==> config.mk <==
export PLATFORM = asap7
export DESIGN_NAME = round_const_gen
export DESIGN_NICKNAME = d
export VERILOG_FILES = /design/src/rtl/round_const_gen.sv
export SDC_FILE = /design/constraint.sdc
export NUM_CORES = 1
export LEC_CHECK = 0
export BUFFER_PORTS_ARGS = -buffer_cell BUFx4_ASAP7_75t_R
export CAP_MARGIN = 10
export CORE_UTILIZATION = 43
export CORNER = BC
export DETAILED_ROUTE_END_ITERATION = 10
export GPL_TIMING_DRIVEN = 0
export HOLD_SLACK_MARGIN = 10.0
export PLACE_DENSITY_LB_ADDON = 0.12
export SLEW_MARGIN = 25
export SYNTH_ARGS = -nofsm -noshare
export SYNTH_HDL_FRONTEND = slang
export SYNTH_SLANG_ARGS = --single-unit
export TNS_END_PERCENT = 10
==> constraint.sdc <==
# times in ps, capacitances in fF
create_clock -name clk_i -period 280 [get_ports clk_i]
set_input_delay 28 -clock clk_i [delete_from_list [all_inputs] [get_ports clk_i]]
set_output_delay 28 -clock clk_i [all_outputs]
set_load 2 [all_outputs]
==> src/rtl/round_const_gen.sv <==
// Round-constant generator: 6-bit LFSR expanded into a ROWS x COLS cell matrix, streamed with valid/ready.
// Optional RC_INVERSE_EN adds inverse (last-round-first) sequencing through a PRELOAD phase.
module round_const_gen #(
    parameter int          ROWS       = 4,
    parameter int          COLS       = 4,
    parameter int          NIB_W      = 4,
    parameter int          NUM_ROUNDS = 32,
    parameter logic [5:0]  RC_INIT    = 6'h01
) (
    input  logic                         clk_i,
    input  logic                         rst_i,
    input  logic                         start_i,
    input  logic                         mode_i,
    input  logic                         abort_i,
    input  logic                         rc_ready_i,
    output logic                         rc_valid_o,
    output logic [ROWS*COLS*NIB_W-1:0]   round_cnst_o,
    output logic [5:0]                   round_idx_o,
    output logic                         busy_o,
    output logic                         done_o
);
    localparam int         CW      = ROWS * COLS * NIB_W;
    localparam logic [5:0] LAST    = 6'(NUM_ROUNDS - 1);
    localparam logic [1:0] S_IDLE  = 2'd0;
`ifdef RC_INVERSE_EN
    localparam logic [1:0] S_PRELOAD = 2'd1;
`endif
    localparam logic [1:0] S_RUN   = 2'd2;
    localparam logic [1:0] S_DONE  = 2'd3;

    function automatic logic [5:0] lfsr_next(input logic [5:0] rc);
        return {rc[4:0], rc[5] ^ rc[4] ^ 1'b1};
    endfunction

`ifdef RC_INVERSE_EN
    function automatic logic [5:0] lfsr_prev(input logic [5:0] rc);
        return {rc[0] ^ rc[5] ^ 1'b1, rc[5:1]};
    endfunction
`endif

    function automatic logic [CW-1:0] build_cnst(input logic [5:0] rc);
        logic [CW-1:0] m;
        logic [7:0]    sh;
        m = '0;
        for (int r = 0; r < ROWS; r++) begin
            if (r >= 1) begin
                sh = 8'd1 << (r - 1);
                m[(r*COLS + COLS - 2)*NIB_W +: NIB_W] = sh[NIB_W-1:0];
            end
            if (r % 2 == 0)
                m[(r*COLS + COLS - 1)*NIB_W +: NIB_W] = {{(NIB_W-3){1'b0}}, rc[5:3]};
            else
                m[(r*COLS + COLS - 1)*NIB_W +: NIB_W] = {{(NIB_W-3){1'b0}}, rc[2:0]};
        end
        return m;
    endfunction

    logic [1:0]    state_q, state_d;
    logic [5:0]    rc_q, rc_d;
    logic [5:0]    idx_q, idx_d;
    logic [CW-1:0] cnst_q, cnst_d;
    logic          vld_q, vld_d;
    logic          busy_q, busy_d;
    logic          done_q, done_d;
    logic          load;
    logic          inv;
`ifdef RC_INVERSE_EN
    logic          mode_q, mode_d;
    assign inv = mode_q;
`else
    logic          unused_mode;
    assign unused_mode = mode_i;
    assign inv         = 1'b0;
`endif

    always_comb begin
        state_d = state_q;
        rc_d    = rc_q;
        idx_d   = idx_q;
        vld_d   = vld_q;
        done_d  = 1'b0;
        load    = 1'b0;
`ifdef RC_INVERSE_EN
        mode_d  = mode_q;
`endif
        case (state_q)
            S_IDLE: begin
                if (start_i) begin
                    rc_d  = RC_INIT;
                    idx_d = 6'd0;
`ifdef RC_INVERSE_EN
                    mode_d = mode_i;
                    if (mode_i && NUM_ROUNDS > 1) begin
                        state_d = S_PRELOAD;
                    end else begin
                        state_d = S_RUN;
                        vld_d   = 1'b1;
                        load    = 1'b1;
                    end
`else
                    state_d = S_RUN;
                    vld_d   = 1'b1;
                    load    = 1'b1;
`endif
                end
            end
`ifdef RC_INVERSE_EN
            // Walk forward to the last round's value; the final step lands in RUN.
            S_PRELOAD: begin
                rc_d  = lfsr_next(rc_q);
                idx_d = idx_q + 6'd1;
                if (idx_q == LAST - 6'd1) begin
                    state_d = S_RUN;
                    vld_d   = 1'b1;
                    load    = 1'b1;
                end
            end
`endif
            S_RUN: begin
                if (vld_q && rc_ready_i) begin
                    if (idx_q == (inv ? 6'd0 : LAST)) begin
                        state_d = S_DONE;
                        vld_d   = 1'b0;
                        done_d  = 1'b1;
                    end else begin
                        load = 1'b1;
`ifdef RC_INVERSE_EN
                        if (inv) begin
                            rc_d  = lfsr_prev(rc_q);
                            idx_d = idx_q - 6'd1;
                        end else begin
                            rc_d  = lfsr_next(rc_q);
                            idx_d = idx_q + 6'd1;
                        end
`else
                        rc_d  = lfsr_next(rc_q);
                        idx_d = idx_q + 6'd1;
`endif
                    end
                end
            end
            S_DONE:  state_d = S_IDLE;
            default: begin
                state_d = S_IDLE;
                vld_d   = 1'b0;
            end
        endcase
        // Abort overrides any handshake, including the final one.
        if (abort_i && state_q != S_IDLE) begin
            state_d = S_IDLE;
            rc_d    = rc_q;
            idx_d   = idx_q;
            vld_d   = 1'b0;
            done_d  = 1'b0;
            load    = 1'b0;
        end
        busy_d = (state_d != S_IDLE);
        cnst_d = load ? build_cnst(rc_d) : cnst_q;
    end

    always_ff @(posedge clk_i) begin
        if (rst_i) begin
            state_q <= S_IDLE;
            rc_q    <= RC_INIT;
            idx_q   <= 6'd0;
            cnst_q  <= '0;
            vld_q   <= 1'b0;
            busy_q  <= 1'b0;
            done_q  <= 1'b0;
`ifdef RC_INVERSE_EN
            mode_q  <= 1'b0;
`endif
        end else begin
            state_q <= state_d;
            rc_q    <= rc_d;
            idx_q   <= idx_d;
            cnst_q  <= cnst_d;
            vld_q   <= vld_d;
            busy_q  <= busy_d;
            done_q  <= done_d;
`ifdef RC_INVERSE_EN
            mode_q  <= mode_d;
`endif
        end
    end

    assign rc_valid_o   = vld_q;
    assign round_cnst_o = cnst_q;
    assign round_idx_o  = idx_q;
    assign busy_o       = busy_q;
    assign done_o       = done_q;
endmodule

==> asap7_excerpts/config.mk <==
# Excerpt of asap7/config.mk
# A value set with ?= is a default, which the design's own settings replace.
export DONT_USE_CELLS          = *x1p*_ASAP7* *xp*_ASAP7*
export DONT_USE_CELLS          += SDF* ICG*
export MIN_ROUTING_LAYER       ?= M2
export MIN_CLK_ROUTING_LAYER   ?= M4
export MAX_ROUTING_LAYER       ?= M7
==> asap7_excerpts/tech.lef <==
# Excerpt of asap7/lef/asap7_tech_1x_201209.lef
LAYER M1
  TYPE ROUTING ;
  DIRECTION VERTICAL ;
  PITCH 0.036 ;
  WIDTH 0.018 ;
END M1
LAYER M2
  TYPE ROUTING ;
  DIRECTION HORIZONTAL ;
  WIDTH 0.018 ;
  PITCH 0.045 0.036 ;
END M2
LAYER M3
  TYPE ROUTING ;
  DIRECTION VERTICAL ;
  PITCH 0.036 ;
  WIDTH 0.018 ;
END M3
LAYER M4
  TYPE ROUTING ;
  DIRECTION HORIZONTAL ;
  PITCH 0.048 ;
  WIDTH 0.024 ;
END M4
LAYER M5
  TYPE ROUTING ;
  DIRECTION VERTICAL ;
  PITCH 0.048 ;
  WIDTH 0.024 ;
END M5
LAYER M6
  TYPE ROUTING ;
  DIRECTION HORIZONTAL ;
  PITCH 0.064 ;
  WIDTH 0.032 ;
END M6
LAYER M7
  TYPE ROUTING ;
  DIRECTION VERTICAL ;
  PITCH 0.064 ;
  WIDTH 0.032 ;
  TYPE ROUTING ;
  DIRECTION VERTICAL ;
END M7
# Excerpt of asap7/lef/asap7sc7p5t_28_R_1x_220121a.lef
SITE asap7sc7p5t
  CLASS CORE ;
  SIZE 0.054 BY 0.270 ;
END asap7sc7p5t
==> asap7_excerpts/setRC.tcl <==
# Excerpt of asap7/setRC.tcl
# kohm/um and fF/um, for estimates until the routed wires are extracted.
set_layer_rc -layer M2 -resistance 4.62311E-02 -capacitance 1.84542E-01
set_layer_rc -layer M3 -resistance 3.63251E-02 -capacitance 1.53955E-01
set_layer_rc -layer M4 -resistance 2.03083E-02 -capacitance 1.89434E-01
set_layer_rc -layer M5 -resistance 1.93005E-02 -capacitance 1.71593E-01
set_layer_rc -layer M6 -resistance 1.18619E-02 -capacitance 1.76146E-01
set_layer_rc -layer M7 -resistance 1.25311E-02 -capacitance 1.47030E-01
set_wire_rc -signal -resistance 3.23151E-02 -capacitance 1.73323E-01
set_wire_rc -clock -resistance 5.13971E-02 -capacitance 1.44549E-01
==> asap7_excerpts/cells.lib <==
/* Parts of the Liberty data used for synthesis and timing (excerpt, values as in the source).
   Cells: for some kinds of gate, the type with the most total area after synthesis of run 1. Some
   cells of the worst setup path after layout of run 1 are included. Delay tables are given for some
   arcs of that path, cut to the rows and columns near its slews and loads. Where several tables fit
   an arc's edges, the slowest sets its delay; tables that set no delay on this path are left out.
   Units and nominal conditions, the same in each file, are given once. Everything else is left out.
   */
/* asap7/lib/NLDM/asap7sc7p5t_AO_RVT_FF_nldm_211120.lib.gz */
library (asap7sc7p5t_AO_RVT_FF_nldm_211120) {
  delay_model : table_lookup;
  capacitive_load_unit (1,ff);
  leakage_power_unit : "1pW";
  time_unit : "1ps";
  voltage_unit : "1V";
  nom_temperature : 0;
  nom_voltage : 0.77;
  operating_conditions (PVT_0P77V_0C) {
    process : 1;
    temperature : 0;
    voltage : 0.77;
  }
  lu_table_template (delay_template_7x7_x1) {
    variable_1 : input_net_transition;
    variable_2 : total_output_net_capacitance;
  }
  cell (AO21x1_ASAP7_75t_R) {
    area : 0.08748;
    pin (Y) {
      direction : output;
      function : "(A1 * A2) + (B)";
      max_capacitance : 46.08;
      timing () {
        related_pin : "A1";
        timing_sense : positive_unate;
        timing_type : combinational;
        cell_fall (delay_template_7x7_x1) {
          index_1 ("5, 10, 20");
          index_2 ("0.72, 1.44, 2.88");
          values ( \
            "14.2571, 16.4411, 20.2241", \
            "15.7496, 17.9323, 21.7202", \
            "18.6259, 20.8265, 24.6215" \
          );
        }
      }
    }
    pin (A1) {
      direction : input;
      capacitance : 0.620008;
    }
    pin (A2) {
      direction : input;
      capacitance : 0.634173;
    }
    pin (B) {
      direction : input;
      capacitance : 0.634463;
    }
  }
}
/* asap7/lib/NLDM/asap7sc7p5t_INVBUF_RVT_FF_nldm_220122.lib.gz */
library (asap7sc7p5t_INVBUF_RVT_FF_nldm_211120) {
  lu_table_template (delay_template_7x7_x1) {
    variable_1 : input_net_transition;
    variable_2 : total_output_net_capacitance;
  }
  cell (BUFx2_ASAP7_75t_R) {
    area : 0.0729;
    leakage_power () {
      value : 86.9786;
    }
    pin (Y) {
      direction : output;
      function : "A";
      max_capacitance : 92.16;
    }
    pin (A) {
      direction : input;
      capacitance : 0.577042;
    }
  }
  cell (BUFx6f_ASAP7_75t_R) {
    area : 0.1458;
    pin (Y) {
      direction : output;
      function : "A";
      max_capacitance : 184.32;
      timing () {
        related_pin : "A";
        timing_sense : positive_unate;
        timing_type : combinational;
        cell_fall (delay_template_7x7_x1) {
          index_1 ("10, 20");
          index_2 ("5.76, 11.52, 23.04");
          values ( \
            "14.9841, 17.745, 22.5971", \
            "18.0847, 20.795, 25.6444" \
          );
        }
      }
    }
    pin (A) {
      direction : input;
      capacitance : 1.33316;
    }
  }
}
/* asap7/lib/NLDM/asap7sc7p5t_OA_RVT_FF_nldm_211120.lib.gz */
library (asap7sc7p5t_OA_RVT_FF_nldm_211120) {
  lu_table_template (delay_template_7x7_x1) {
    variable_1 : input_net_transition;
    variable_2 : total_output_net_capacitance;
  }
  cell (OA211x2_ASAP7_75t_R) {
    area : 0.11664;
    pin (Y) {
      direction : output;
      function : "(A1 * B * C) + (A2 * B * C)";
      max_capacitance : 92.16;
      timing () {
        related_pin : "B";
        timing_sense : positive_unate;
        timing_type : combinational;
        when : "(A1 * A2 * C)";
        cell_fall (delay_template_7x7_x1) {
          index_1 ("5, 10, 20");
          index_2 ("1.44, 2.88, 5.76");
          values ( \
            "25.5709, 28.4498, 33.0229", \
            "27.1545, 30.0301, 34.6137", \
            "30.2822, 33.1619, 37.7473" \
          );
        }
      }
    }
    pin (A1) {
      direction : input;
      capacitance : 0.541166;
    }
    pin (A2) {
      direction : input;
      capacitance : 0.570419;
    }
    pin (B) {
      direction : input;
      capacitance : 0.437017;
    }
    pin (C) {
      direction : input;
      capacitance : 0.447261;
    }
  }
  cell (OA21x2_ASAP7_75t_R) {
    area : 0.10206;
    leakage_power () {
      value : 118.393;
    }
    pin (Y) {
      direction : output;
      function : "(A1 * B) + (A2 * B)";
      max_capacitance : 92.16;
    }
    pin (A1) {
      direction : input;
      capacitance : 0.618357;
    }
    pin (A2) {
      direction : input;
      capacitance : 0.64849;
    }
    pin (B) {
      direction : input;
      capacitance : 0.636321;
    }
  }
}
/* asap7/lib/NLDM/asap7sc7p5t_SEQ_RVT_FF_nldm_220123.lib */
library (asap7sc7p5t_SEQ_RVT_FF_nldm_220123) {
  lu_table_template (delay_template_7x7) {
    variable_1 : input_net_transition;
    variable_2 : total_output_net_capacitance;
  }
  cell (DFFHQNx1_ASAP7_75t_R) {
    area : 0.2916;
    leakage_power () {
      value : 150.698;
    }
    pin (QN) {
      direction : output;
      function : "IQN";
      max_capacitance : 46.08;
      timing () {
        related_pin : "CLK";
        timing_sense : non_unate;
        timing_type : rising_edge;
        cell_fall (delay_template_7x7) {
          index_1 ("20, 40");
          index_2 ("1.44, 2.88, 5.76");
          values ( \
            "40.0331, 45.8049, 54.6668", \
            "43.9543, 49.7248, 58.5865" \
          );
        }
      }
    }
    pin (CLK) {
      direction : input;
      capacitance : 0.52201;
    }
    pin (D) {
      direction : input;
      capacitance : 0.62135;
    }
    ff (IQN,IQNN) {
      clocked_on : "CLK";
      next_state : "!D";
    }
  }
}
; Word-level counts from Yosys, hierarchy flattened
; Index checks and enable logic that the tools add are counted.
[word_totals]
register_bits = 32
out_inout_bits = 73
wordCells = 55
inputBits = 6
[op_classes]
n_mux = 24
eq_ne = 7
addsub = 1
reduce_logical = 10
bitwise = 6
[op_table]
columns = cell, count
row1 = 2-to-1 mux 6 bit, 7
row2 = case mux 6 bit (2 select lines), 2
row3 = 2-to-1 mux 1 bit, 8
row4 = 2-to-1 mux 2 bit, 4
row5 = "inequality test 2 bit, second input constant", 4
row6 = "adder 6 x 1 -> 6 bit, second input constant", 1
row7 = "equality test 6 x 5 -> 1 bit, second input constant", 1
row8 = nonzero test 2 bit, 3
row9 = inverter 1 bit, 5
row10 = AND reduction 5 bit, 1
row11 = "equality test 2 bit, second input constant", 2
row12 = case mux 2 bit (2 select lines), 1
row13 = AND reduction 4 bit, 1
row14 = OR reduction 4 bit, 1
row15 = case mux 1 bit (3 select lines), 1
row16 = logical AND 1 bit, 2
row17 = zero test 2 bit, 1
row18 = case mux 1 bit (2 select lines), 1
row19 = OR reduction 2 bit, 1
row20 = bitwise XOR 1 bit, 1

; Depth between registers and ports, before layout
; Gate-level depths: netlist of run 1.
[depth]
ltp_word = 6
ltp_mapped = 7
ltp_nobuf = 5

; Worst setup path after synthesis of run 1
; Ideal clock, no wire load.
[synth_timing]
path_type = reg-to-reg
from = reg idx_q[2] (netlist: round_idx_o[2])
to = reg idx_q[1] (netlist: round_idx_o[1])
arrival_ps = 196.7
path_buffers = 2
slack_ps = 73.1
setup_time_ps = 10.2
path_stages_with_launch = 8
required_time_ps = 269.8
synth_period_minus_slack_ps = 206.9
path_cell_list = DFFHQNx1 -> OR4x2 -> OR3x1 -> BUFx6f -> AO21x1 -> BUFx6f -> AO21x1 -> OA211x2
[synth_between]
elab_chain_len = 3
[synth_rtl]
columns = element, line_no
row1 = "start, declared", 60  ; logic [5:0] idx_q, idx_d;
row2 = "start signal, assigned", 176  ; idx_q <= idx_d;
row3 = equality test 6 x 5 -> 1 bit, 121  ; if (idx_q == (inv ? 6'd0 : LAST)) begin
row4 = inequality test 2 bit (no line), -
row5 = AND reduction 5 bit (no line), -
; No other way between the ends.
; A chain may end at the register's enable or synchronous reset.

; Worst setup path after layout of run 1
; Ends and elaborated chain as after synthesis.

; The excerpt's cells in the synthesized netlist of run 1
[synth_cells_by_type]
columns = lib_cell, count, area_um2
row1 = DFFHQNx1, 23, 6.707
row2 = BUFx2, 60, 4.374
row3 = OA21x2, 10, 1.021
row4 = AO21x1, 6, 0.525
row5 = BUFx6f, 2, 0.292
row6 = OA211x2, 2, 0.233
row7 = other types (20), 75, 6.590
row8 = total, 178, 19.741

; Cell delays on the worst setup path of the routed design of run 1
; Extracted parasitics: loads include the wires, and delays are computed at the effective capacitance, not at the whole load.
[layout_path_start]
path_type = reg-to-reg
launch_clock_arrival_ps = 35.4
[layout_arcs]
columns = lib_cell, pins, edge_in_out, input_wire_delay_ps, in_slew_ps, load_fF, arc_delay_ps, t_out_ps
row1 = DFFHQNx1, CLK->QN, rise->fall, 0.0, 27.5, 3.58, 49.3, 84.7
row2 = OR4x2, C->Y, fall->fall, 0.2, 28.8, 5.61, 43.2, 128.1
row3 = OR3x1, C->Y, fall->fall, 0.7, 23.8, 1.35, 25.0, 153.9
row4 = BUFx6f, A->Y, fall->fall, 0.1, 12.4, 7.23, 16.2, 170.1
row5 = AO21x1, A1->Y, fall->fall, 0.3, 10.1, 1.37, 17.7, 188.1
row6 = BUFx6f, A->Y, fall->fall, 0.1, 10.6, 10.21, 17.0, 205.1
row7 = AO21x1, A2->Y, fall->fall, 0.5, 13.0, 0.57, 15.2, 220.9
row8 = OA211x2, B->Y, fall->fall, 0.0, 6.5, 0.66, 24.5, 245.4
[layout_capture]
arrival_ps = 245.4
required_time_ps = 317.4
slack_ps = 71.9

==> metrics.md, run 1 <==
| Metric | Value |
|---|---|
| Die Wd | `~8.8 um` |
| Setup slack at placement | `slightly below 70 ps` |
| Power density over the cells | `slightly above 9000 nW/um^2` |
| Cells on worst reg2reg path | `7` |
| Crit-path max FO | `10` |
| Gr ovfl total | `0` |
| Post-CTS sizing | `0` |
| Antenna Cells | `0` |
| CTS tree | `built` |
| Post-route clock skew | `just over 3 ps` |
| Nets | `266` |
| Fin crit period | `roughly 210 ps` |
| Synthesis-stage register bit count | `23` |
| Most frequent cells in the layout | `BUFx2 (65), TIELOx1 (49), BUFx4 (28), DFFHQNx1 (23), INVx1 (21)` |
| Die Ht | `roughly 9 um` |
| Max Transition Viols Final | `0` |
| Leak pwr | `approximately 16 nW` |
| Layout cell share with drive strength beyond 1 | `between 40% and 50%` |
| Final setup violating endpoints | `0` |
| Worst-case clock buffer depth | `2` |
| Reg2reg start | `round_idx_o[2]` |
| Hold Path End | `rc_valid_o` |
| Maximum clock frequency | `4.81 GHz` |
| Avg Cell Area, Syn | `roughly 0.11 um^2` |
| Vias per cell | `4.65` |
| Final hold violation count | `0` |
| WL final | `334 um` |
| Critical Path Stages | `7` |
| Run status | `finished clean` |
| Mapped Cells | `approximately 180` |
| Clock edge transition at the registers on the reported setup and hold paths | `~29 ps` |
| Hold Startpoint | `start_i` |
| Clk sinks | `23` |
| Netlist cell types | `26` |
| Root buffer cell | `BUFx2` |
| Cell Chain, Critical Path | `OR4x2, OR3x1, BUFx6f, AO21x1, BUFx6f, AO21x1, OA211x2` |
| Worst Slack Setup Final | `about 72 ps` |
| Sequential-to-total area share from yosys stat | `~34%` |
| GRT Overall Usage | `about 5.3%` |
| Layout area overhead | `34.0%` |
| Vias after detailed routing | `1429` |
| H-tree levels | `1` |
| Drt pass-1 iters | `3` |
| Hold path cells | `3` |
| Clock Latency Late Sink | `around 36 ps` |
| CP startpoint kind | `flip-flop` |
| RR Endpoint | `round_idx_o[1]` |
| Commonest non-fill, non-tap cell in the layout | `BUFx2` |
| R2r setup slk | `approximately 72 ps` |
| CTS Buf Count | `3` |
| Core area | `roughly 43 um^2` |
| Top-level I/O count | `about 80` |
| Crit. End Element | `flip-flop` |
| Core Rows | `24` |
| Initial Utilization | `between 40% and 50%` |
| Bufs and invs on worst path | `2` |
| Yosys Warn Count | `1` |
| # DRC | `0` |
| Unrepaired setup endpoints after global routing | `no` |
| Main flop type after synthesis | `DFFHQNx1` |
| Max-slew headroom | `between 80 and 90%` |
| Worst EP arrival | `245 ps` |
| IR Drop Worst-Case VDD | `2.21 mV` |
| Final worst path period share | `between 70 and 80%` |
| First-pass GRT wire length | `approximately 520 um` |
| 1st-iter DRT viols | `8` |
| Vias in the first global route | `approximately 1.3k` |
| Post-Syn Area | `19.7 um^2` |
| WS Path Type | `flip-flop to flip-flop` |
| Final hold slack | `14.5 ps` |
| Critical Path RT | `317 ps` |
| # Max-Cap Violations | `0` |
| Die area | `a little under 80 um^2` |
| Routed Antenna Nets | `0` |
| Crit-path slowest cell | `DFFHQNx1` |
| DR WL/cell | `roughly 1.1 um` |
| Worst slew pin tran | `around 43 ps` |
| Slowest Stage Delay on Critical Path | `around 49 ps` |
| Setup TNS | `0 ps` |
| Hold WC Path Type | `input pin to flip-flop` |
| Detail Placement HPWL | `between 200 and 300 um` |
| Count of input and output buffers | `28` |
| GPL Wtd Cong | `0.491` |
| Post-synth ARST share | `0%` |
| Largest net degree at the start of global routing | `13` |
| Top delay family on crit path | `simple AND/OR/NAND/NOR gates` |
-- metal layers --
layer | track usage [%] | vias to the layer above | share of wire, % | wire (um)
M1 | - | 624 | - | -
M2 | 10.1 | 663 | 39 | 130
M3 | 9.77 | 96 | 41 | 137
M4 | 3.27 | 46 | 11 | 37
M5 | 3.20 | 0 | 8.4 | 28
M6 | 0 | 0 | 0 | 0
M7 | 0 | - | 0 | 0
-- report_power, final --
group | internal (mW) | leakage (nW) | total [mW] | switching [mW]
logic | 0.0297 | 12.6 | 0.0614 | 0.0317
registers | 0.126 | 3.73 | 0.127 | 0.00119
clock network | 0.0192 | 0.174 | 0.0565 | 0.0373
total | 0.175 | 16.5 | 0.245 | 0.0702
-- worst max-delay path by stage --
stage              startpoint        endpoint  slack, ps
2_1_floorplan  round_idx_o[2]  round_idx_o[1]         73
3_3_place_gp   round_idx_o[2]  round_idx_o[1]         67
3_5_place_dp   round_idx_o[2]  round_idx_o[1]         67
6_report       round_idx_o[2]  round_idx_o[1]         72
4_1_cts        round_idx_o[2]  round_idx_o[1]         73
5_1_grt        round_idx_o[2]  round_idx_o[1]         69
-- worst reg2reg max path: cells and delay by family (launching register included) --
family / cells / stage delay, ps
buffers and inverters: 2 / 33
AOI/OAI and AO/OA: 3 / 58
and+or+nand+nor: 2 / 69
DFF: 1 / 49
-- synth_stat cells, drive strengths merged, types with 2 or more instances --
library cell	count	area (um^2)
OAI22	2	0.292
AO21	6	0.525
AND3	10	0.875
OR3	4	0.350
NOR2	7	0.612
NAND2	5	0.496
AND2	8	0.700
OA21	10	1.02
AOI21	2	0.233
AOI221	2	0.408
OA211	2	0.233
OAI21	4	0.467
INV	22	0.977
DFFHQN	23	6.71
BUF	62	4.67
OR4	3	0.321
-- kinds of logic after synthesis --
family          after synthesis  synth area share (%)
xor+xnor                      1                 0.812
buf+inv                      84                  28.6
other cells                   1                 0.222
flops                        23                  34.0
compound gates               28                  16.1
simple gates                 41                  20.3
-- cell type report --
type | count | area (um^2)
buffer | 62 | 4.67
clock buffer | 4 | 0.292
fill | 268 | 16.9
inverter | 22 | 0.977
multi-input combinational | 70 | 7.35
sequential | 23 | 6.71
tap | 48 | 1.40
tie | 49 | 2.14
timing repair buffer | 29 | 2.93
-- registers in the layout (all words and copies together) (netlist names) --
| register | flops |
|---|---|
| round_cnst_o | 7 |
| state_q | 1 |
| done_o | 1 |
| busy_o | 1 |
| round_idx_o | 6 |
| rc_q | 6 |
| rc_valid_o | 1 |
-- per-stage QoR --
stage / util [%] / power, mW / instance area (um^2) / instances
floorplan: - / 0.180 / 21.8 / 226
global placement: 60.1 / 0.192 / 26.1 / 302
detailed placement: 60.1 / 0.193 / 26.1 / 302
CTS: 61.0 / 0.245 / 26.5 / 307
global route: 61.0 / 0.253 / 26.5 / 307
finish: 61.0 / 0.245 / 26.5 / 307
-- repair_timing --
action / in CTS / in global routing
hold buffers: 1 / 0
endpoints found under the hold margin: 3 / 0
setup endpoints to repair: 0 / 0
setup buffers: 0 / 0
No activity file was read; power rests on OpenSTA's default activity.
==> inputs of run 2 (changes only) <==
--- a/config.mk
+++ b/config.mk
@@ -5,6 +5,7 @@
 export SDC_FILE = /design/constraint.sdc
 export NUM_CORES = 1
 export LEC_CHECK = 0
+export ABC_AREA = 1
 export BUFFER_PORTS_ARGS = -buffer_cell BUFx4_ASAP7_75t_R
 export CAP_MARGIN = 10
 export CORE_UTILIZATION = 43
==> constraint.sdc (replaced) <==
# times in ps, capacitances in fF
create_clock -name clk_i -period 220 [get_ports clk_i]
set_input_delay 22 -clock clk_i [delete_from_list [all_inputs] [get_ports clk_i]]
set_output_delay 22 -clock clk_i [all_outputs]
set_load 2 [all_outputs]
==> run 2 against run 1 <==
  * Non-clock buffer count decreased by 2
  * Combinational power is 49% higher
  * Sequential cell count unchanged
  * Final area rose by 8.2%
  * Critical path depth unchanged
  * Critical endpoint is now round_cnst_o[46]
  * Synthesized cell count up 13%
==> metrics.md, run 2 <==
| Metric | Value |
|---|---|
| Run status | `finished clean (unchanged)` |
| WL final | `357 um (was 334 um)` |
| Fin crit period | `205 ps (was 208 ps)` |
| Synth top area cells | `DFFHQNx1 (31%), BUFx2 (20%), AOI21x1 (12%) (was DFFHQNx1 (34%), BUFx2 (22%), OA21x2 (5.2%))` |
| Synthesis-stage register bit count | `23 (unchanged)` |
| Bufs and invs on worst path | `2 (unchanged)` |
| Gr ovfl total | `0 (unchanged)` |
| Vias in the first global route | `1462 (was 1321)` |
| Most frequent cells in the layout | `BUFx2 (66), TIELOx1 (49), INVx1 (29), BUFx4 (27), DFFHQNx1 (23) (was BUFx2 (65), TIELOx1 (49), BUFx4 (28), DFFHQNx1 (23), INVx1 (21))` |
| Adder-cell share of the synthesized area | `0% (unchanged)` |
| Vias after detailed routing | `1480 (was 1429)` |
| Critical Path Stages | `7 (unchanged)` |
| Final setup violating endpoints | `0 (unchanged)` |
| Top Usage Layer GRT | `M2 (unchanged)` |
| Drt pass-1 iters | `2 (was 3)` |
| Antenna Cells | `0 (unchanged)` |
| Slowest Stage Delay on Critical Path | `50 ps (was 49 ps)` |
| Multi-input logic area | `9.19 um^2 (was 7.35 um^2)` |
| Commonest non-fill, non-tap cell in the layout | `BUFx2 (unchanged)` |
| M3 WL | `156 um (was 137 um)` |
| Netlist cell types | `21 (was 26)` |
| # DRC | `0 (unchanged)` |
| Critical Path RT | `245 ps (was 317 ps)` |
| Vias per cell | `4.42 (was 4.65)` |
| CP startpoint kind | `flip-flop (unchanged)` |
| Crit path top cell by count | `NAND2x1` |
| Largest family of logic cells by synthesized area | `buffers and inverters (unchanged)` |
| Simple-gate share of the synthesized area | `22.7% (was 20.3%)` |
| Max-slew headroom | `71.4% (was 86.6%)` |
| Clk sinks | `23 (unchanged)` |
| Die area | `83.2 um^2 (was 77.0 um^2)` |
| Routed Antenna Nets | `0 (unchanged)` |
| Max Transition Viols Final | `0 (unchanged)` |
| Yosys Warn Count | `1 (unchanged)` |
| Layout cell share with drive strength beyond 1 | `38.9% (was 46.7%)` |
| Final hold violation count | `0 (unchanged)` |
| Die Wd | `9.12 um (was 8.78 um)` |
| GRT M2 Usage | `12.2% (was 10.1%)` |
| Hold WC Path Type | `input pin to flip-flop (unchanged)` |
| Tot Pwr | `0.327 mW (was 0.245 mW)` |
| First-pass GRT wire length | `625 um (was 522 um)` |
| Largest net degree at the start of global routing | `13 (unchanged)` |
| Crit-path max FO | `10 (unchanged)` |
| Main flop type after synthesis | `DFFHQNx1 (unchanged)` |
| Crit. End Element | `flip-flop (unchanged)` |
| Pint | `0.225 mW (was 0.175 mW)` |
| Cells on worst reg2reg path | `7 (unchanged)` |
| Yosys top cell area share | `30.7% (was 34.0%)` |
| Layout area overhead | `31.2% (was 34.0%)` |
| Worst-case clock buffer depth | `2 (unchanged)` |
| CTS Buf Count | `3 (unchanged)` |
| Final instance area | `28.6 um^2 (was 26.5 um^2)` |
| IR Drop Worst-Case VDD | `3.23 mV (was 2.21 mV)` |
| Unrepaired setup endpoints after global routing | `no (unchanged)` |
| Mapped Cells | `202 (was 178)` |
| WL M2 | `144 um (was 130 um)` |
| # Max-Cap Violations | `0 (unchanged)` |
| M4 Use GR | `2.49% (was 3.27%)` |
| 1st-iter DRT viols | `2 (was 8)` |
| Core Rows | `26 (was 24)` |
| Avg Cell Area, Syn | `0.108 um^2 (was 0.111 um^2)` |
| Power density over the cells | `11400 nW/um^2 (was 9260 nW/um^2)` |
| Core area | `49.7 um^2 (was 43.4 um^2)` |
| Complex-gate fraction of the synthesized area | `17.9% (was 16.1%)` |
| Post-synth ARST share | `0% (unchanged)` |
| GPL Wtd Cong | `0.498 (was 0.491)` |
| Worst EP arrival | `230 ps (was 245 ps)` |
| Top-level I/O count | `79 (unchanged)` |
| Clk network pwr share | `22.2% (was 23.1%)` |
| Nets | `290 (was 266)` |
| Sequential-to-total area share from yosys stat | `30.7% (was 34.0%)` |
| WS Path Type | `flip-flop to flip-flop (unchanged)` |
| H-tree levels | `1 (unchanged)` |
| Switch Pwr | `0.102 mW (was 0.0702 mW)` |
| GRT Overall Usage | `5.63% (was 5.33%)` |
| Cell taking the most area after synthesis | `DFFHQNx1 (unchanged)` |
| Top delay family on crit path | `flip-flops (was simple AND/OR/NAND/NOR gates)` |
| Largest register FFs | `7 (unchanged)` |
| Die Ht | `9.12 um (was 8.78 um)` |
| Detail Route M4 WL | `26 um (was 37 um)` |
| Setup slack at placement | `11.0 ps (was 67.3 ps)` |
| CTS Hold Bufs | `2 (was 1)` |
| Total setup buffers inserted after CTS | `0 (unchanged)` |
| Count of input and output buffers | `27 (was 28)` |
| Initial Utilization | `43.9% (was 45.5%)` |
| Area after DPL | `28.2 um^2 (was 26.1 um^2)` |
| Hold path cells | `3 (unchanged)` |
| Cell Chain, Critical Path | `NAND2x1, OR2x2, BUFx2, OAI21x1, INVx5, NAND2x1, AOI21x1 (was OR4x2, OR3x1, BUFx6f, AO21x1, BUFx6f, AO21x1, OA211x2)` |
| Final worst path period share | `93.1% (was 74.3%)` |
| Post-Syn Area | `21.8 um^2 (was 19.7 um^2)` |
| CTS tree | `built (unchanged)` |
| Reg area | `6.71 um^2 (unchanged)` |
| Post-synthesis xor/xnor area fraction | `1.47% (was 0.812%)` |
| Post-CTS sizing | `0 (unchanged)` |
| Net Sw Frac | `31.1% (was 28.6%)` |
| Clock Latency Late Sink | `36 ps (about the same)` |
| Root buffer cell | `BUFx2 (unchanged)` |
| Most frequent cell after synthesis | `BUFx2 (unchanged)` |
| Leak pwr | `17.2 nW (was 16.5 nW)` |
| Maximum clock frequency | `4.88 GHz (was 4.81 GHz)` |
| Fill cells | `322 (was 268)` |
| Post-synth top cells | `BUFx2 (60), INVx1 (29), DFFHQNx1 (23) (was BUFx2 (60), DFFHQNx1 (23), INVx1 (21))` |
| Post-route clock skew | `3.27 ps (was 3.12 ps)` |
| Worst slew pin tran | `91.4 ps (was 42.8 ps)` |
| DR WL/cell | `1.07 um (was 1.09 um)` |
| Worst Slack Setup Final | `15.1 ps (was 71.9 ps)` |
| Comb pwr share | `28.0% (was 25.1%)` |
| Setup TNS | `0 ps (unchanged)` |
| Routing usage on M3 | `10.0% (was 9.77%)` |
| Detail Placement HPWL | `306 um (was 284 um)` |
| Clock edge transition at the registers on the reported setup and hold paths | `29 ps (about the same)` |
| Sequential Power Share | `49.9% (was 51.9%)` |
| Crit-path slowest cell | `DFFHQNx1 (unchanged)` |
run 2: cell count changes after synthesis, moves of 6 or more:
cell / delta
INVx1: +8
AO21x1: -6
AOI21x1: +20
NAND2x1: +18
OA21x2: -6
AND3x1: -7
run 2: worst paths after layout:
| check | startpoint | endpoint | slack, ps |
|---|---|---|---|
| setup / recovery | busy_o | round_cnst_o[46] | 15 |
| setup reg to reg | busy_o | round_cnst_o[46] | 15 |
| hold / removal | abort_i | state_q[0] | 11 |
| hold reg to reg | round_idx_o[5] | round_idx_o[5] | 42 |
run 2: worst reg2reg max path, stage delays in order, from the launching register on:
cell	delay [ps]
DFFHQNx1	50
NAND2x1	17
OR2x2	17
BUFx2	22
OAI21x1	41
INVx5	25
NAND2x1	12
AOI21x1	10
run 2: per-stage QoR:
stage / hold WS (ps) / utilization [%] / cells
after floorplan: 33.8 / - / 250
after global placement: 35.4 / 56.8 / 329
after detailed placement: 35.5 / 56.8 / 329
after CTS: 11.3 / 57.6 / 335
after global routing: 11.1 / 57.6 / 335
final: 11.4 / 57.6 / 335
run 2: power by group through the flow:
stage	logic [mW]	registers (mW)	clock network, mW
after floorplan	0.0732	0.169	0
after global placement	0.0903	0.170	0
after detailed placement	0.0903	0.170	0
after CTS	0.0913	0.163	0.0741
after global routing	0.0968	0.164	0.0781
final	0.0915	0.163	0.0726
run 2: metal layers:
| metal | share of wire (%) | vias to the layer above |
|---|---|---|
| M6 | 0 | 0 |
| M5 | 8.1 | 0 |
| M1 | - | 672 |
| M3 | 44 | 93 |
| M2 | 40 | 666 |
| M4 | 7.3 | 49 |
| M7 | 0 | - |
run 2: logic make-up after synthesis:
logic type                count (synthesis)
xor gates and xnor gates                  2
AOI/OAI and AO/OA                        34
other                                     1
buffers and inverters                    92
DFF                                      23
and+or+nand+nor                          50
run 2: area by class of cell:
cell class | instances | share of cell area [%]
clock buffer | 4 | 1.02
tap | 52 | 5.30
sequential | 23 | 23.4
multi-input combinational | 86 | 32.1
buffer | 60 | 15.3
timing repair buffer | 29 | 10.1
tie | 49 | 7.49
inverter | 32 | 5.25
==> inputs of run 3 (changes only) <==
--- a/config.mk
+++ b/config.mk
@@ -8,6 +8,7 @@
 export ABC_AREA = 1
 export BUFFER_PORTS_ARGS = -buffer_cell BUFx4_ASAP7_75t_R
 export CAP_MARGIN = 10
+export CORE_ASPECT_RATIO = 1.2
 export CORE_UTILIZATION = 43
 export CORNER = BC
 export DETAILED_ROUTE_END_ITERATION = 10
==> run 3 against run 2 <==
  * Largest cell class unchanged
  * Die area is 0.13% higher
  * Final area is 1.9% higher
  * Sequential power hardly changed
  * Via count is 1.5% higher
==> metrics.md, run 3 (same netlist as run 2, synthesis figures left out) <==
| Metric | Value |
|---|---|
| Core area | `48.6 um^2 (was 49.7 um^2)` |
| Die Wd | `8.50 um (was 9.12 um)` |
| Non-Filler Instances | `340 (was 335)` |
| Clk sinks | `23 (unchanged)` |
| Most frequent cells in the layout | `BUFx2 (66), TIELOx1 (49), INVx1 (29), BUFx4 (27), DFFHQNx1 (23) (unchanged)` |
| Commonest non-fill, non-tap cell in the layout | `BUFx2 (unchanged)` |
| IR Drop Worst-Case VDD | `4.04 mV (was 3.23 mV)` |
| # Max-Cap Violations | `0 (unchanged)` |
| Final worst path period share | `93.6% (was 93.1%)` |
| Setup TNS | `0 ps (unchanged)` |
| Largest register FFs | `7 (unchanged)` |
| Root buffer cell | `BUFx2 (unchanged)` |
| 1st-iter DRT viols | `14 (was 2)` |
| Slowest Stage Delay on Critical Path | `51 ps (was 50 ps)` |
| Detail Placement HPWL | `308 um (was 306 um)` |
| CTS Hold Bufs | `2 (unchanged)` |
| Final hold violation count | `0 (unchanged)` |
| H-tree levels | `1 (unchanged)` |
| Crit-path max FO | `10 (unchanged)` |
| Clock Latency Late Sink | `36 ps (about the same)` |
| WS Path Type | `flip-flop to flip-flop (unchanged)` |
| First-pass GRT wire length | `588 um (was 625 um)` |
| Layout cell share with drive strength beyond 1 | `39.1% (was 38.9%)` |
| Hold WC Path Type | `input pin to flip-flop (unchanged)` |
| Crit. End Element | `flip-flop (unchanged)` |
| Core Rows | `28 (was 26)` |
| GRT Overall Usage | `5.51% (was 5.63%)` |
| Initial Utilization | `44.9% (was 43.9%)` |
| Die Ht | `9.80 um (was 9.12 um)` |
| CP startpoint kind | `flip-flop (unchanged)` |
| CTS tree | `built (unchanged)` |
| Nets | `291 (was 290)` |
| Gr ovfl total | `0 (unchanged)` |
| Max Transition Viols Final | `0 (unchanged)` |
| Layout area overhead | `33.8% (was 31.2%)` |
| Power density over the cells | `13300 nW/um^2 (was 11400 nW/um^2)` |
| Post-CTS sizing | `0 (unchanged)` |
| Cell Chain, Critical Path | `NOR2x1, NAND2x2, OAI21x1, INVx5, NAND2x1, AOI21x1 (was NAND2x1, OR2x2, BUFx2, OAI21x1, INVx5, NAND2x1, AOI21x1)` |
| GPL Wtd Cong | `0.504 (was 0.498)` |
| Critical Path RT | `245 ps (about the same)` |
| Die area | `83.3 um^2 (was 83.2 um^2)` |
| Crit-path slowest cell | `DFFHQNx1 (unchanged)` |
| Vias in the first global route | `1471 (was 1462)` |
| Max-slew headroom | `71.2% (was 71.4%)` |
| Largest net degree at the start of global routing | `15 (was 13)` |
| # DRC | `0 (unchanged)` |
| Clock edge transition at the registers on the reported setup and hold paths | `31 ps (was 29 ps)` |
| Drt pass-1 iters | `2 (unchanged)` |
| Final setup violating endpoints | `0 (unchanged)` |
| Unrepaired setup endpoints after global routing | `no (unchanged)` |
| WL final | `359 um (was 357 um)` |
| Worst slew pin tran | `92.1 ps (was 91.4 ps)` |
| DR WL/cell | `1.06 um (was 1.07 um)` |
| Total setup buffers inserted after CTS | `0 (unchanged)` |
| Leak pwr | `17.6 nW (was 17.2 nW)` |
| CTS Buf Count | `3 (unchanged)` |
| Worst-case clock buffer depth | `2 (unchanged)` |
| Vias after detailed routing | `1502 (was 1480)` |
| Count of input and output buffers | `27 (unchanged)` |
| Top-level I/O count | `79 (unchanged)` |
| Run status | `finished clean (unchanged)` |
| Vias per cell | `4.42 (about the same)` |
| Maximum clock frequency | `4.85 GHz (was 4.88 GHz)` |
| Post-route clock skew | `3.04 ps (was 3.27 ps)` |
| Cells after DPL | `333 (was 329)` |
| Antenna Cells | `0 (unchanged)` |
| Routed Antenna Nets | `0 (unchanged)` |
| Fin crit period | `206 ps (was 205 ps)` |
| Worst EP arrival | `231 ps (was 230 ps)` |
==> run 3: cell count changes in the layout (fill, tap and decap cells not counted) <==
cell,delta
BUFx24,+1
==> run 3: path summary, 6_finish.rpt <==
path	slack (ps)	depth (start not counted)	endpoint	from
hold / removal	17	4	round_cnst_o[60]	rst_i
hold reg to reg	43	1	round_idx_o[5]	round_idx_o[5]
setup reg to reg	14	6	round_idx_o[2]	busy_o
setup / recovery	14	6	round_idx_o[2]	busy_o
==> run 3: critical path, delay by kind of cell (launching register included) <==
kind / cells / cell delay (ps)
AO/OA/AOI/OAI: 2 / 47
buffers and inverters: 1 / 25
flip-flops: 1 / 51
AND/OR/NAND/NOR: 3 / 67
==> run 3: area by class of cell <==
cell class	count	area, um^2
fill	300	19.4
multi-input combinational	86	9.19
sequential	23	6.71
buffer	60	4.37
timing repair buffer	30	2.97
tie	49	2.14
tap	56	1.63
inverter	32	1.50
clock buffer	4	0.656
==> run 3: routing by layer <==
layer  share of wire [%]  vias to the layer above  routed length, um  track usage [%]
M1                     -                      674                  -                -
M2                    33                      689                120             10.2
M3                    47                       94                167             10.6
M4                    12                       45                 43             3.31
M5                   7.5                        0                 27             3.05
M6                     0                        0                  0                0
M7                     0                        -                  0                0
==> run 3: through the flow <==
stage                     hold WS (ps)  worst slack, ps  utilization [%]  power [mW]  area (um^2)
after detailed placement          35.9             11.9             58.3       0.260         28.3
after global placement            35.7             12.6             58.3       0.260         28.3
after floorplan                   33.8             27.4                -       0.243         23.9
final                             17.1             14.0             60.1       0.387         29.2
after global routing              17.0             1.54             60.1       0.399         29.2
after CTS                         10.3             13.8             59.9       0.389         29.1
==> run 3: report_power, final <==
group / switching, mW / total (mW) / internal (mW)
Sequential: 0.00194 / 0.163 / 0.161
Combinational: 0.0520 / 0.0920 / 0.0400
Clock: 0.0528 / 0.132 / 0.0792
